==> src/rtl/piso_serializer.sv <==
// Parallel-in, serial-out transmitter: n-bit word in over valid/ready, MSB-first bit stream out.
// Optional even-parity trailer bit is enabled by defining SER_PARITY_EN.
module piso_serializer #(
    parameter int n = 8
) (
    input  logic         clk,
    input  logic         reset,
    input  logic [n-1:0] dataIn,
    input  logic         load_valid,
    output logic         load_ready,
    output logic         ser_out,
    output logic         ser_valid,
    output logic         frame_done
);

    localparam int CW = $clog2(n);
    localparam logic [CW-1:0] LAST = CW'(n - 1);

`ifdef SER_PARITY_EN
    typedef enum logic [1:0] {IDLE, SHIFT, PAR} state_t;
    logic parity_q, parity_d;
`else
    typedef enum logic {IDLE, SHIFT} state_t;
`endif

    state_t        state_q, state_d;
    logic [n-1:0]  shreg_q, shreg_d;
    logic [CW-1:0] cnt_q, cnt_d;
    logic          last_bit;
    logic          ready_raw;
    logic          accept;

    always_comb begin
        state_d    = state_q;
        shreg_d    = shreg_q;
        cnt_d      = cnt_q;
`ifdef SER_PARITY_EN
        parity_d   = parity_q;
`endif
        ser_valid  = 1'b0;
        ser_out    = 1'b0;
        frame_done = 1'b0;
        last_bit   = (state_q == SHIFT) && (cnt_q == LAST);

`ifdef SER_PARITY_EN
        // The parity cycle takes over the refill slot so frames stay gapless.
        ready_raw = (state_q == IDLE) || (state_q == PAR);
`else
        ready_raw = (state_q == IDLE) || last_bit;
`endif
        load_ready = reset && ready_raw;
        accept     = load_valid && load_ready;

        case (state_q)
            SHIFT: begin
                ser_valid = 1'b1;
                ser_out   = shreg_q[n-1];
                shreg_d   = shreg_q << 1;
                cnt_d     = cnt_q + CW'(1);
                if (last_bit) begin
`ifdef SER_PARITY_EN
                    state_d = PAR;
`else
                    frame_done = 1'b1;
                    state_d    = IDLE;
`endif
                end
            end
`ifdef SER_PARITY_EN
            PAR: begin
                ser_valid  = 1'b1;
                ser_out    = parity_q;
                frame_done = 1'b1;
                state_d    = IDLE;
            end
`endif
            default: ;
        endcase

        if (accept) begin
            shreg_d = dataIn;
            cnt_d   = '0;
            state_d = SHIFT;
`ifdef SER_PARITY_EN
            parity_d = ^dataIn;
`endif
        end
    end

    always_ff @(posedge clk) begin
        if (!reset) begin
            state_q  <= IDLE;
            shreg_q  <= '0;
            cnt_q    <= '0;
`ifdef SER_PARITY_EN
            parity_q <= 1'b0;
`endif
        end else begin
            state_q  <= state_d;
            shreg_q  <= shreg_d;
            cnt_q    <= cnt_d;
`ifdef SER_PARITY_EN
            parity_q <= parity_d;
`endif
        end
    end

endmodule

==> config.mk <==
export PLATFORM = ihp-sg13g2
export DESIGN_NAME = piso_serializer
export DESIGN_NICKNAME = d
export VERILOG_FILES = /design/src/rtl/piso_serializer.sv
export SDC_FILE = /design/constraint.sdc
export NUM_CORES = 1
export LEC_CHECK = 0
export ABC_AREA = 1
export BUFFER_PORTS_ARGS = -buffer_cell sg13g2_buf_4
export CAP_MARGIN = 10
export CORE_AREA = 24 24 87 90
export CTS_CLUSTER_DIAMETER = 40
export DETAILED_ROUTE_END_ITERATION = 8
export DIE_AREA = 0 0 111 114
export GPL_ROUTABILITY_DRIVEN = 0
export RECOVER_POWER = 50
export SYNTH_ARGS = -nofsm -noshare
export SYNTH_HDL_FRONTEND = slang
export SYNTH_SLANG_ARGS = --single-unit
==> constraint.sdc <==
create_clock -name clk -period 1.1 [get_ports clk]
set_input_delay 0.22 -clock clk [delete_from_list [all_inputs] [get_ports clk]]
set_output_delay 0.22 -clock clk [all_outputs]
set_load 0.05 [all_outputs]
* Word level (Yosys, flattened, before mapping)
Index checks and enable logic that the tools add are counted.
** Storage, ports and cells
- Memories :: 0
- Flip-flop bits (word level) :: 12
- Word-level logic and storage cells :: 22
- RAM bits :: 0
- Bits in read-only memories :: 0
- Bits in latches :: 0
** Operators by class
- $lt $le $gt $ge :: 0
- Multiplexer cells :: 9
- Shift-type cells :: 0
- Add/sub/neg operators :: 1
- Reductions and logical operators :: 6
- Eq/ne operators :: 1
- Divide/modulo/power cells :: 0
- Multipliers :: 0
- Bitwise gates (word level) :: 2
** Operators by type and width (count)
- two-way mux 8 bit :: 2
- two-way mux 1 bit :: 7
- adder 3 x 1 -> 3 bit (second input constant) :: 1
- == test 3 bit (second input constant) :: 1
- logical AND 1 bit :: 3
- NOT 1 bit :: 2
- nonzero test 2 bit :: 1
- OR reduction 2 bit :: 1
- logical OR 1 bit :: 1

* Depth between registers and ports, before layout
Gate-level depths: netlist of run 1.
- Depth after elaboration :: 6
- Mapped depth :: 8

* Worst setup path after synthesis of run 1
No wires, ideal clock.
- Kind :: reg2reg
- Start :: reg state_q
- End :: reg cnt_q[2]
- Slack :: 0.026 ns
- Stages on the path, launching flop included :: 5
- Buffers on the path :: 0
- Arrival :: 0.958 ns
- Required time :: 0.984 ns
- Library setup time :: 0.116 ns
- Cell sequence :: dfrbpq_1 > inv_1 > nor2_1 > nand3b_1 > inv_1
** On the way
- Word-level cells in the longest chain between the ends :: 5
- Elaborated cells between the ends (all ways) :: 6
** RTL lines
- start, declared :: RTL line 26 : state_t state_q, state_d;
- start signal, assigned :: RTL line 99 : state_q <= state_d;
- logical AND 1 bit or NOT 1 bit (tied branches) :: RTL line 43, 49
- logical OR 1 bit :: RTL line 49 : ready_raw = (state_q == IDLE) || last_bit;
- logical AND 1 bit :: RTL line 51 : load_ready = reset && ready_raw;
- logical AND 1 bit :: RTL line 52 : accept = load_valid && load_ready;
- OR reduction 2 bit (no line)
- end signal, assigned :: RTL line 101 : cnt_q <= cnt_d;
- end, declared :: RTL line 28 : logic [CW-1:0] cnt_q, cnt_d;
Parallel ways exist; a longest one is shown, timed or not.
A chain may end at the register's enable or synchronous reset.

* Final worst setup path of run 1
- Start :: reg cnt_q[0]
- End :: out load_ready
** On the way
- Word-level cells in the longest chain between the ends :: 4
** RTL lines
- == test 3 bit :: RTL line 43 : last_bit = (state_q == SHIFT) && (cnt_q == LAST);
- logical AND 1 bit :: RTL line 43
- logical OR 1 bit :: RTL line 49
- logical AND 1 bit :: RTL line 51
- end, declared :: RTL line 10 : output logic load_ready,
Every way passes these cells.

==> results of run 1 <==
## power groups by stage
stage	Sequential (mW)	Combinational, mW	Clock [mW]
floorplan	0.638	0.0664	0
global placement	0.638	0.108	0
detailed placement	0.639	0.109	0
CTS	0.627	0.109	0.148
global route	0.627	0.123	0.168
finish	0.628	0.108	0.141
## cell usage after synthesis
master / n / area (um^2)
nand2_2: 1 / 10.9
buf_1: 1 / 7.26
nor2_1: 2 / 14.5
inv_1: 14 / 76.2
tiehi: 1 / 7.26
nand4_1: 7 / 76.2
a21oi_1: 10 / 90.7
nand3b_1: 1 / 12.7
buf_4: 1 / 14.5
nand2_1: 32 / 232
nor2_2: 1 / 10.9
inv_4: 1 / 10.9
nand3_1: 5 / 45.4
dfrbpq_1: 12 / 588
buf_2: 3 / 27.2
nand2b_1: 3 / 27.2
## area by class of cell
type                            instances  area share (%)
Clock buffer                            3            1.75
Timing Repair Buffer                   20            15.4
Sequential cell                        12            38.0
Multi-Input combinational cell         62            33.6
Tie cell                               12            5.61
Inverter                               15            5.61
## routing by layer
metal	global-route usage [%]	up-vias
Metal1	-	355
Metal2	6.86	279
Metal3	4.55	2
Metal4	0	0
Metal5	0	-
## tightest hold or removal path, delay by kind of cell
kind / cells / cell delay [ps]
buffers and inverters: 1 / 60
and+or+nand+nor: 1 / 40
AOI/OAI and AO/OA: 1 / 60
## registers in the layout, indices dropped and copies added (netlist names)
name	count
state_q	1
cnt_q	3
shreg_q	8
## worst max path at each step
stage | start | endpoint | slack (ps) | cells past startpoint
floorplan | state_q$_SDFF_PN0_ | cnt_q[2]$_SDFFE_PP0P_ | 30 | 4
global placement | cnt_q[0]$_SDFFE_PP0P_ | shreg_q[1]$_SDFFE_PN0P_ | 190 | 6
detailed placement | cnt_q[0]$_SDFFE_PP0P_ | shreg_q[4]$_SDFFE_PN0P_ | 170 | 7
CTS | cnt_q[0]$_SDFFE_PP0P_ | load_ready | 40 | 5
global route | cnt_q[0]$_SDFFE_PP0P_ | load_ready | 1 | 5
finish | cnt_q[0]$_SDFFE_PP0P_ | load_ready | 60 | 5
## metrics by stage
step / setup WS [ps] / utilization (%) / instances
finish: 56.4 / 40.8 / 124
global route: 1.48 / 40.8 / 124
CTS: 43.1 / 41.0 / 124
detailed placement: 168 / 40.3 / 121
global placement: 186 / 40.3 / 121
floorplan: 25.9 / - / 106
## logic make-up (layout without fill, tap and decap cells)
kind of cell	Yosys count	count (layout)	share of synthesized area, %
buffers and inverters	20	38	10.9
other	1	12	0.580
and+or+nand+nor	52	52	34.3
AOI/OAI and AO/OA	10	10	7.25
DFF	12	12	47.0
## what timing repair did
action,4_1_cts,5_1_grt
setup endpoints to repair,0,2
gates resized for setup,0,1
setup buffers,0,0
==> summary.md, run 1 <==
| Metric | Value |
|---|---|
| Core ar. | `0.00380 mm^2` |
| Antenna diodes | `0` |
| Switch share | `18.3%` |
| Initial core utilization | `32.9%` |
| CP Data Required Time | `880 ps` |
| I/O pin cnt | `15` |
| Wire length on Metal3 | `1.04 mm` |
| Worst setup SP type | `register` |
| # Taps | `0` |
| Num rows | `16` |
| Clock power frac | `16.0%` |
| Syn. warnings | `1` |
| DRT Metal2 WL | `1.22 mm` |
| Remaining DRCs | `0` |
| Pins Over Slew Limit | `0` |
| RSZ-0062 raised after global routing | `false` |
| Status | `finished clean` |
| CP max stage cell | `dfrbpq_1` |
| Top sig layer | `Metal4` |
| Cell breakdown of the critical path | `nand3_1 -> nand2_2 -> inv_1 -> nor2_1 -> buf_4` |
| Worst-path clk slew | `about 70 ps` |
| FMAX | `958 MHz` |
| Hold EP | `shreg_q[0]$_SDFFE_PN0P_` |
| HPWL after detailed placement | `~1.9 mm` |
| H-tree Lvls | `1` |
| Clock Latency Late Sink | `around 170 ps` |
| Crit share post-route | `between 90% and 100%` |
| Die area | `0.0127 mm^2` |
| Leak | `around 140 nW` |
| Grt ovf | `0` |
| Worst reg-to-reg path cell count | `7` |
| First-pass GRT wire length | `3.92 mm` |
| WS Path Type | `reg2out` |
| Worst min-delay path category | `in2reg` |
| WHS | `approximately 240 ps` |
| Worst reg-to-reg setup slack | `100 ps` |
| Worst IR Drop VDD | `roughly 4300 uV` |
| Rel. slew slack | `slightly below 90%` |
| Clock root cell | `buf_2` |
| TritonRoute pass-1 iters | `4` |
| Cells after Synth | `between 90 and 100` |
| Comb pwr share | `12.3%` |
| Pint | `around 720 uW` |
| Finished Cell Area | `between 0.0015 and 0.002 mm^2` |
| Final nets | `~140` |
| Crit-path max cell delay | `between 200 and 250 ps` |
| Worst r2r src | `cnt_q[0]$_SDFFE_PP0P_` |
| Worst setup EP type | `primary output` |
| Avg Vias per Cell | `between 5 and 6` |
| Family with the most delay on the worst path | `simple AND/OR/NAND/NOR gates` |
| Share of cells above drive strength 1 | `16.1%` |
| RR Endpoint | `shreg_q[4]$_SDFFE_PN0P_` |
| CP bufs+invs | `2` |
| CP arrival | `820 ps` |
| #FFs+latches synth | `12` |
| Final min period | `1040 ps` |
| Cts bufs inserted | `3` |
| Clk sinks | `12` |
| Avg Inst Size Synth | `around 13 um^2` |
| Synth cell types | `16` |
| Commonest non-fill, non-tap cell in the layout | `nand2_1` |
| DIE WIDTH | `111 um` |
| Area of the multi-input gates | `around 520 um^2` |
| Hold path startpoint | `dataIn[0]` |
| Post-detailed-routing wire length | `2.27 mm` |
| Metal4 Wirelength | `9 um` |
| GRT Util Overall | `2.78%` |
| Clock Skew | `6.20 ps` |
| Drt wl/cell | `18.3 um` |
| Final Setup Violations | `0` |
| Vias in the first global route | `683` |
| Max cap viols | `0` |
| Post-CTS Hold Fix Bufs | `0` |
| Pin slew with the least headroom to its limit | `335 ps` |
| Placed inst area | `0.00153 mm^2` |
| PortBufs | `14` |
| Tot Pwr | `876 uW` |
| Synth Cell Area | `0.00125 mm^2` |
| Cell Pwr Density | `between 500 and 600 mW/mm^2` |
| Worst Hold Path Cells | `3` |
| Max-fanout violation count | `0` |
| CTS tree | `done` |
| Sequential share of power | `71.6%` |
| Highest-count cells in the layout ignoring fill and taps | `nand2_1 (32), inv_1 (14), buf_4 (13)` |
| Syn-to-layout area delta | `23.9%` |
| Switching Power | `between 150 and 200 uW` |
| Hold Vio Cnt, Final | `0` |
| Die H | `between 100 and 150 um` |
| Sequential cell area | `slightly below 600 um^2` |
| Initial antenna violation count | `0` |
| Vias | `636` |
| Worst Path Max Fanout | `4` |
| Seq/Total Area, Yosys | `47.0%` |
| Max clock buf depth | `2` |
| Largest net degree at the start of global routing | `9` |
| Iteration-0 DRC Markers | `42` |
| Fillers | `255` |
| Setup TNS | `0 ps` |
| Post-DRT Antenna Nets | `0` |
Power figures use the tool's default switching activity.
==> inputs of run 2 (changes only) <==
--- a/config.mk
+++ b/config.mk
@@ -7,13 +7,11 @@
 export LEC_CHECK = 0
 export ABC_AREA = 1
 export BUFFER_PORTS_ARGS = -buffer_cell sg13g2_buf_4
-export CAP_MARGIN = 10
 export CORE_AREA = 24 24 87 90
 export CTS_CLUSTER_DIAMETER = 40
 export DETAILED_ROUTE_END_ITERATION = 8
 export DIE_AREA = 0 0 111 114
 export GPL_ROUTABILITY_DRIVEN = 0
-export RECOVER_POWER = 50
 export SYNTH_ARGS = -nofsm -noshare
 export SYNTH_HDL_FRONTEND = slang
 export SYNTH_SLANG_ARGS = --single-unit
==> run 2 against run 1 <==
Net effect:
- setup slack gained 2.5 ps
- clock skew shrank 0.99 ps
- global-route usage is the same
- flip-flop and latch count is the same
==> summary.md, run 2 (synthesized netlist as in run 1, its figures left out) <==
| Metric | Value |
|---|---|
| Hold EP | `shreg_q[0]$_SDFFE_PN0P_` |
| Drt wl/cell | `18.3 um` |
| Setup TNS | `0 ps` |
| Worst setup EP type | `primary output` |
| Core ar. | `0.00380 mm^2` |
| First-pass GRT wire length | `3.92 mm` |
| Worst-path clk slew | `approximately 70 ps` |
| Cell Pwr Density | `562 mW/mm^2` |
| Worst reg-to-reg setup slack | `150 ps` |
| Sequential share of power | `71.6%` |
| Switching Power | `160 uW` |
| Worst setup SP type | `register` |
| Worst IR Drop VDD | `4280 uV` |
| RR Endpoint | `shreg_q[4]$_SDFFE_PN0P_` |
| Hold Vio Cnt, Final | `0` |
| Max clock buf depth | `2` |
| Largest registers | `shreg_q (8), cnt_q (3), state_q (1)` |
| Vias | `between 600 and 700` |
| Remaining DRCs | `0` |
| H-tree Lvls | `1` |
| Pins Over Slew Limit | `0` |
| Tot Pwr | `~900 uW` |
| Clock root cell | `buf_2` |
| Largest net degree at the start of global routing | `9` |
| Status | `finished clean` |
| Antenna diodes | `0` |
| Final nets | `137` |
| Comb pwr share | `12.5%` |
| PortBufs | `14` |
| Post-CTS sizing | `0` |
| Syn-to-layout area delta | `24.6%` |
| Final Setup Violations | `0` |
| Clock Latency Late Sink | `170 ps` |
| Postcts setup bufs | `0` |
| Worst r2r src | `cnt_q[0]$_SDFFE_PP0P_` |
| Leak | `144 nW` |
| Cts bufs inserted | `3` |
| GRT Util Overall | `2.78%` |
| CTS tree | `done` |
| Share of cells above drive strength 1 | `17.7%` |
| Pint | `approximately 720 uW` |
| RSZ-0062 raised after global routing | `false` |
| Initial antenna violation count | `0` |
| Switch share | `18.2%` |
| Commonest non-fill, non-tap cell in the layout | `nand2_1` |
| HPWL after detailed placement | `1.89 mm` |
| DIE WIDTH | `111 um` |
| I/O pin cnt | `15` |
| Worst Path Max Fanout | `4` |
| Max reg flops | `8` |
| CP arrival | `between 800 and 900 ps` |
| Crit share post-route | `94.6%` |
| Worst setup margin | `58.9 ps` |
| Post-detailed-routing wire length | `2.27 mm` |
| Clock Skew | `5.21 ps` |
| Grt ovf | `0` |
| # Taps | `0` |
| Clock power frac | `15.9%` |
| Pre-CTS setup slack | `~170 ps` |
| Initial core utilization | `32.9%` |
| Max cap viols | `0` |
| CP Data Required Time | `a little under 900 ps` |
| Worst min-delay path category | `in2reg` |
| Worst reg-to-reg path cell count | `7` |
| Die H | `approximately 110 um` |
| TritonRoute pass-1 iters | `4` |
| Reg with most FFs | `shreg_q` |
| Hold path startpoint | `dataIn[0]` |
| Post-DRT Antenna Nets | `0` |
| Rel. slew slack | `86.9%` |
| Highest-count cells in the layout ignoring fill and taps | `nand2_1 (32), inv_1 (14), buf_4 (14)` |
| Clk sinks | `12` |
| FMAX | `961 MHz` |
| Vias in the first global route | `a little under 700` |
| Avg Vias per Cell | `5.12` |
| Iteration-0 DRC Markers | `39` |
| Num rows | `16` |
| Max-fanout violation count | `0` |
| Final min period | `1040 ps` |
| Die area | `0.0127 mm^2` |
| WS Path Type | `reg2out` |
| Pin slew with the least headroom to its limit | `around 330 ps` |
| Worst Hold Path Cells | `3` |
| Post-CTS Hold Fix Bufs | `0` |
run 2: power groups by stage:
stage / clock (mW) / combinational [mW] / sequential [mW]
6_report: 0.140 / 0.109 / 0.628
5_1_grt: 0.168 / 0.124 / 0.627
4_1_cts: 0.148 / 0.109 / 0.627
3_5_place_dp: 0 / 0.109 / 0.639
3_3_place_gp: 0 / 0.108 / 0.638
2_1_floorplan: 0 / 0.0664 / 0.638
run 2: critical path: stages, from the launching register on:
cell	delay, ps
dfrbpq_1	230
nand3_1	130
nand2_2	60
inv_1	30
nor2_1	60
buf_4	140
run 2: layout make-up:
type / count / area, um^2
timing repair buffer: 20 / 249
inverter: 15 / 87.1
clock buffer: 3 / 27.2
sequential: 12 / 590
multi-input combinational: 62 / 521
fill: 255 / 2240
tie: 12 / 87.1
run 2: routing by layer:
metal	wire, um	share of wire, %	track usage [%]	vias up
Metal1	-	-	-	354
Metal2	1230	54	6.86	281
Metal3	1040	46	4.55	0
Metal4	0	0	0	0
Metal5	0	0	0	-
run 2: worst max-delay path by stage:
stage / startpoint / end / slack, ps / depth (start not counted)
floorplan: state_q$_SDFF_PN0_ / cnt_q[2]$_SDFFE_PP0P_ / 30 / 4
finish: cnt_q[0]$_SDFFE_PP0P_ / load_ready / 60 / 5
CTS: cnt_q[0]$_SDFFE_PP0P_ / load_ready / 40 / 5
global route: cnt_q[0]$_SDFFE_PP0P_ / load_ready / 1 / 5
global placement: cnt_q[0]$_SDFFE_PP0P_ / shreg_q[1]$_SDFFE_PN0P_ / 190 / 6
detailed placement: cnt_q[0]$_SDFFE_PP0P_ / shreg_q[4]$_SDFFE_PN0P_ / 170 / 7
run 2: metrics by stage:
| stage | std cells | area [um^2] | util [%] | hold WS, ps |
|---|---|---|---|---|
| 6_report | 124 | 1560 | 41.0 | 240 |
| 5_1_grt | 124 | 1560 | 41.0 | 240 |
| 4_1_cts | 124 | 1560 | 41.0 | 233 |
| 3_5_place_dp | 121 | 1530 | 40.3 | 299 |
| 3_3_place_gp | 121 | 1530 | 40.3 | 294 |
| 2_1_floorplan | 106 | 1330 | - | 283 |
==> inputs of run 3 (changes only) <==
--- a/config.mk
+++ b/config.mk
@@ -12,6 +12,7 @@
 export DETAILED_ROUTE_END_ITERATION = 8
 export DIE_AREA = 0 0 111 114
 export GPL_ROUTABILITY_DRIVEN = 0
+export REMOVE_ABC_BUFFERS = 1
 export SYNTH_ARGS = -nofsm -noshare
 export SYNTH_HDL_FRONTEND = slang
 export SYNTH_SLANG_ARGS = --single-unit
==> run 3 against run 2 <==
Net effect:
- via count grew 0.63%
- maximum frequency grew 4.8%
- first-iteration DRC count decreased by 7.7%
- critical endpoint unchanged
- largest power group unchanged
- highest routed layer is now Metal4
==> summary.md, run 3 (synthesized netlist as in run 1, its figures left out) <==
| Metric | Value |
|---|---|
| Status | `finished clean` |
| Worst setup SP type | `register` |
| Switching Power | `160 uW` |
| Hold EP | `shreg_q[0]$_SDFFE_PN0P_` |
| Post-CTS Hold Fix Bufs | `0` |
| Clock Latency Late Sink | `~160 ps` |
| Clock root cell | `buf_2` |
| Clk sinks | `12` |
| Highest-count cells in the layout ignoring fill and taps | `nand2_1 (32), inv_1 (14), tiehi (12), buf_4 (12), a21oi_1 (10)` |
| Iteration-0 DRC Markers | `36` |
| Vias in the first global route | `616` |
| WS Path Type | `reg2out` |
| Max cap viols | `0` |
| GRT Util Overall | `2.65%` |
| Initial core utilization | `32.9%` |
| Worst Hold Path Cells | `3` |
| Leak | `between 100 and 150 nW` |
| Largest net degree at the start of global routing | `9` |
| Pins Over Slew Limit | `0` |
| Clock power frac | `15.8%` |
| Drt wl/cell | `18.2 um` |
| Final Setup Violations | `0` |
| Die H | `114 um` |
| Cell Pwr Density | `551 mW/mm^2` |
| Initial antenna violation count | `0` |
| RSZ-0062 raised after global routing | `false` |
| Vias | `639` |
| Crit share post-route | `90.3%` |
| Core ar. | `0.00380 mm^2` |
| Worst Path Max Fanout | `5` |
| Worst reg-to-reg setup slack | `roughly 140 ps` |
| Share of cells above drive strength 1 | `21.6%` |
| Hold Vio Cnt, Final | `0` |
| Tot Pwr | `881 uW` |
| Final nets | `138` |
| Final min period | `994 ps` |
| PortBufs | `14` |
| Die area | `0.0127 mm^2` |
| Num rows | `16` |
| CTS tree | `done` |
| Comb pwr share | `12.9%` |
| Cts bufs inserted | `3` |
| Pin slew with the least headroom to its limit | `about 340 ps` |
| Max-fanout violation count | `0` |
| H-tree Lvls | `1` |
| Worst setup EP type | `primary output` |
| Sequential share of power | `a little under three quarters` |
| Remaining DRCs | `0` |
| Rel. slew slack | `a little under nine tenths` |
| Clock Skew | `0.286 ps` |
| WHS | `235 ps` |
| HPWL after detailed placement | `about 1.8 mm` |
| Largest registers | `shreg_q (8), cnt_q (3), state_q (1)` |
| Reg with most FFs | `shreg_q` |
| CP Data Required Time | `880 ps` |
| Commonest non-fill, non-tap cell in the layout | `nand2_1` |
| Post-DRT Antenna Nets | `0` |
| Post-detailed-routing wire length | `around 2.3 mm` |
| Hold path startpoint | `dataIn[0]` |
| Switch share | `18.1%` |
| Syn-to-layout area delta | `27.7%` |
| Grt ovf | `0` |
| FMAX | `1010 MHz` |
| Avg Vias per Cell | `about 5.1` |
| RR Endpoint | `shreg_q[3]$_SDFFE_PN0P_` |
| Max reg flops | `8` |
| Max clock buf depth | `2` |
| I/O pin cnt | `15` |
| Pint | `about 720 uW` |
| Worst min-delay path category | `in2reg` |
| Worst-path clk slew | `approximately 70 ps` |
| DIE WIDTH | `111 um` |
| Worst IR Drop VDD | `approximately 6400 uV` |
| Worst r2r src | `cnt_q[0]$_SDFFE_PP0P_` |
| CP arrival | `770 ps` |
| First-pass GRT wire length | `3.67 mm` |
| # Taps | `0` |
| Antenna diodes | `0` |
| Worst reg-to-reg path cell count | `7` |
| TritonRoute pass-1 iters | `4` |
## run 3: cell types whose count changed in the layout (fill, tap and decap cells not counted)
cell	change
buf_4	-2
dfrbpq_2	+2
dfrbpq_1	-2
buf_8	+2
nor2_2	+2
buf_2	+1
nor2_1	-2
## run 3: metrics by stage
step                worst slack [ps]  area, um^2  util, %  cells  TNS, ps
finish                           106        1600     42.0    125        0
global route                    4.37        1600     42.0    125        0
floorplan                      -66.6        1280        -    101     -116
global placement                 181        1530     40.3    121        0
detailed placement               126        1530     40.3    121        0
CTS                             18.8        1560     41.0    124        0
## run 3: power by group through the flow
| stage | Clock, mW | Combinational [mW] | Sequential (mW) |
|---|---|---|---|
| after floorplan | 0 | 0.0544 | 0.640 |
| after global placement | 0 | 0.108 | 0.637 |
| after detailed placement | 0 | 0.108 | 0.638 |
| after CTS | 0.151 | 0.109 | 0.626 |
| after global routing | 0.166 | 0.126 | 0.629 |
| final | 0.139 | 0.113 | 0.629 |
## run 3: how the worst max path moves through the flow
stage	depth (start not counted)	end	from	slack (ps)
global placement	7	shreg_q[2]$_SDFFE_PN0P_	cnt_q[0]$_SDFFE_PP0P_	180
detailed placement	7	shreg_q[3]$_SDFFE_PN0P_	cnt_q[0]$_SDFFE_PP0P_	130
global route	5	load_ready	cnt_q[2]$_SDFFE_PP0P_	4
floorplan	4	cnt_q[2]$_SDFFE_PP0P_	state_q$_SDFF_PN0_	-70
finish	5	load_ready	cnt_q[0]$_SDFFE_PP0P_	110
CTS	5	load_ready	cnt_q[0]$_SDFFE_PP0P_	20
## run 3: area by class of cell
class                   count  area, um^2
fillers                   257        2200
flip-flops and latches     12         593
multi-input cells          62         528
repair buffers             21         276
inverters                  15        87.1
tie cells                  12        87.1
clock buffers               3        27.2
## run 3: what timing repair did
| item | in CTS | in global routing |
|---|---|---|
| endpoints found under the setup margin | 1 | 6 |
| resized for setup | 1 | 7 |
| pin swaps | 0 | 1 |
| setup buffers | 0 | 1 |
## run 3: layer usage
layer	routed length, um	part of all wire (%)	up-vias	global-route usage (%)
Metal1	-	-	355	-
Metal2	1210	53	272	6.48
Metal3	1020	45	12	4.38
Metal4	41	1.8	0	0
Metal5	0	0	-	0
## run 3: critical path, stage by stage (launching register included)
cell and delay, ps:
dfrbpq_2 220, nand3_1 110, nand2_2 80, inv_1 50
nor2_2 60, buf_8 100
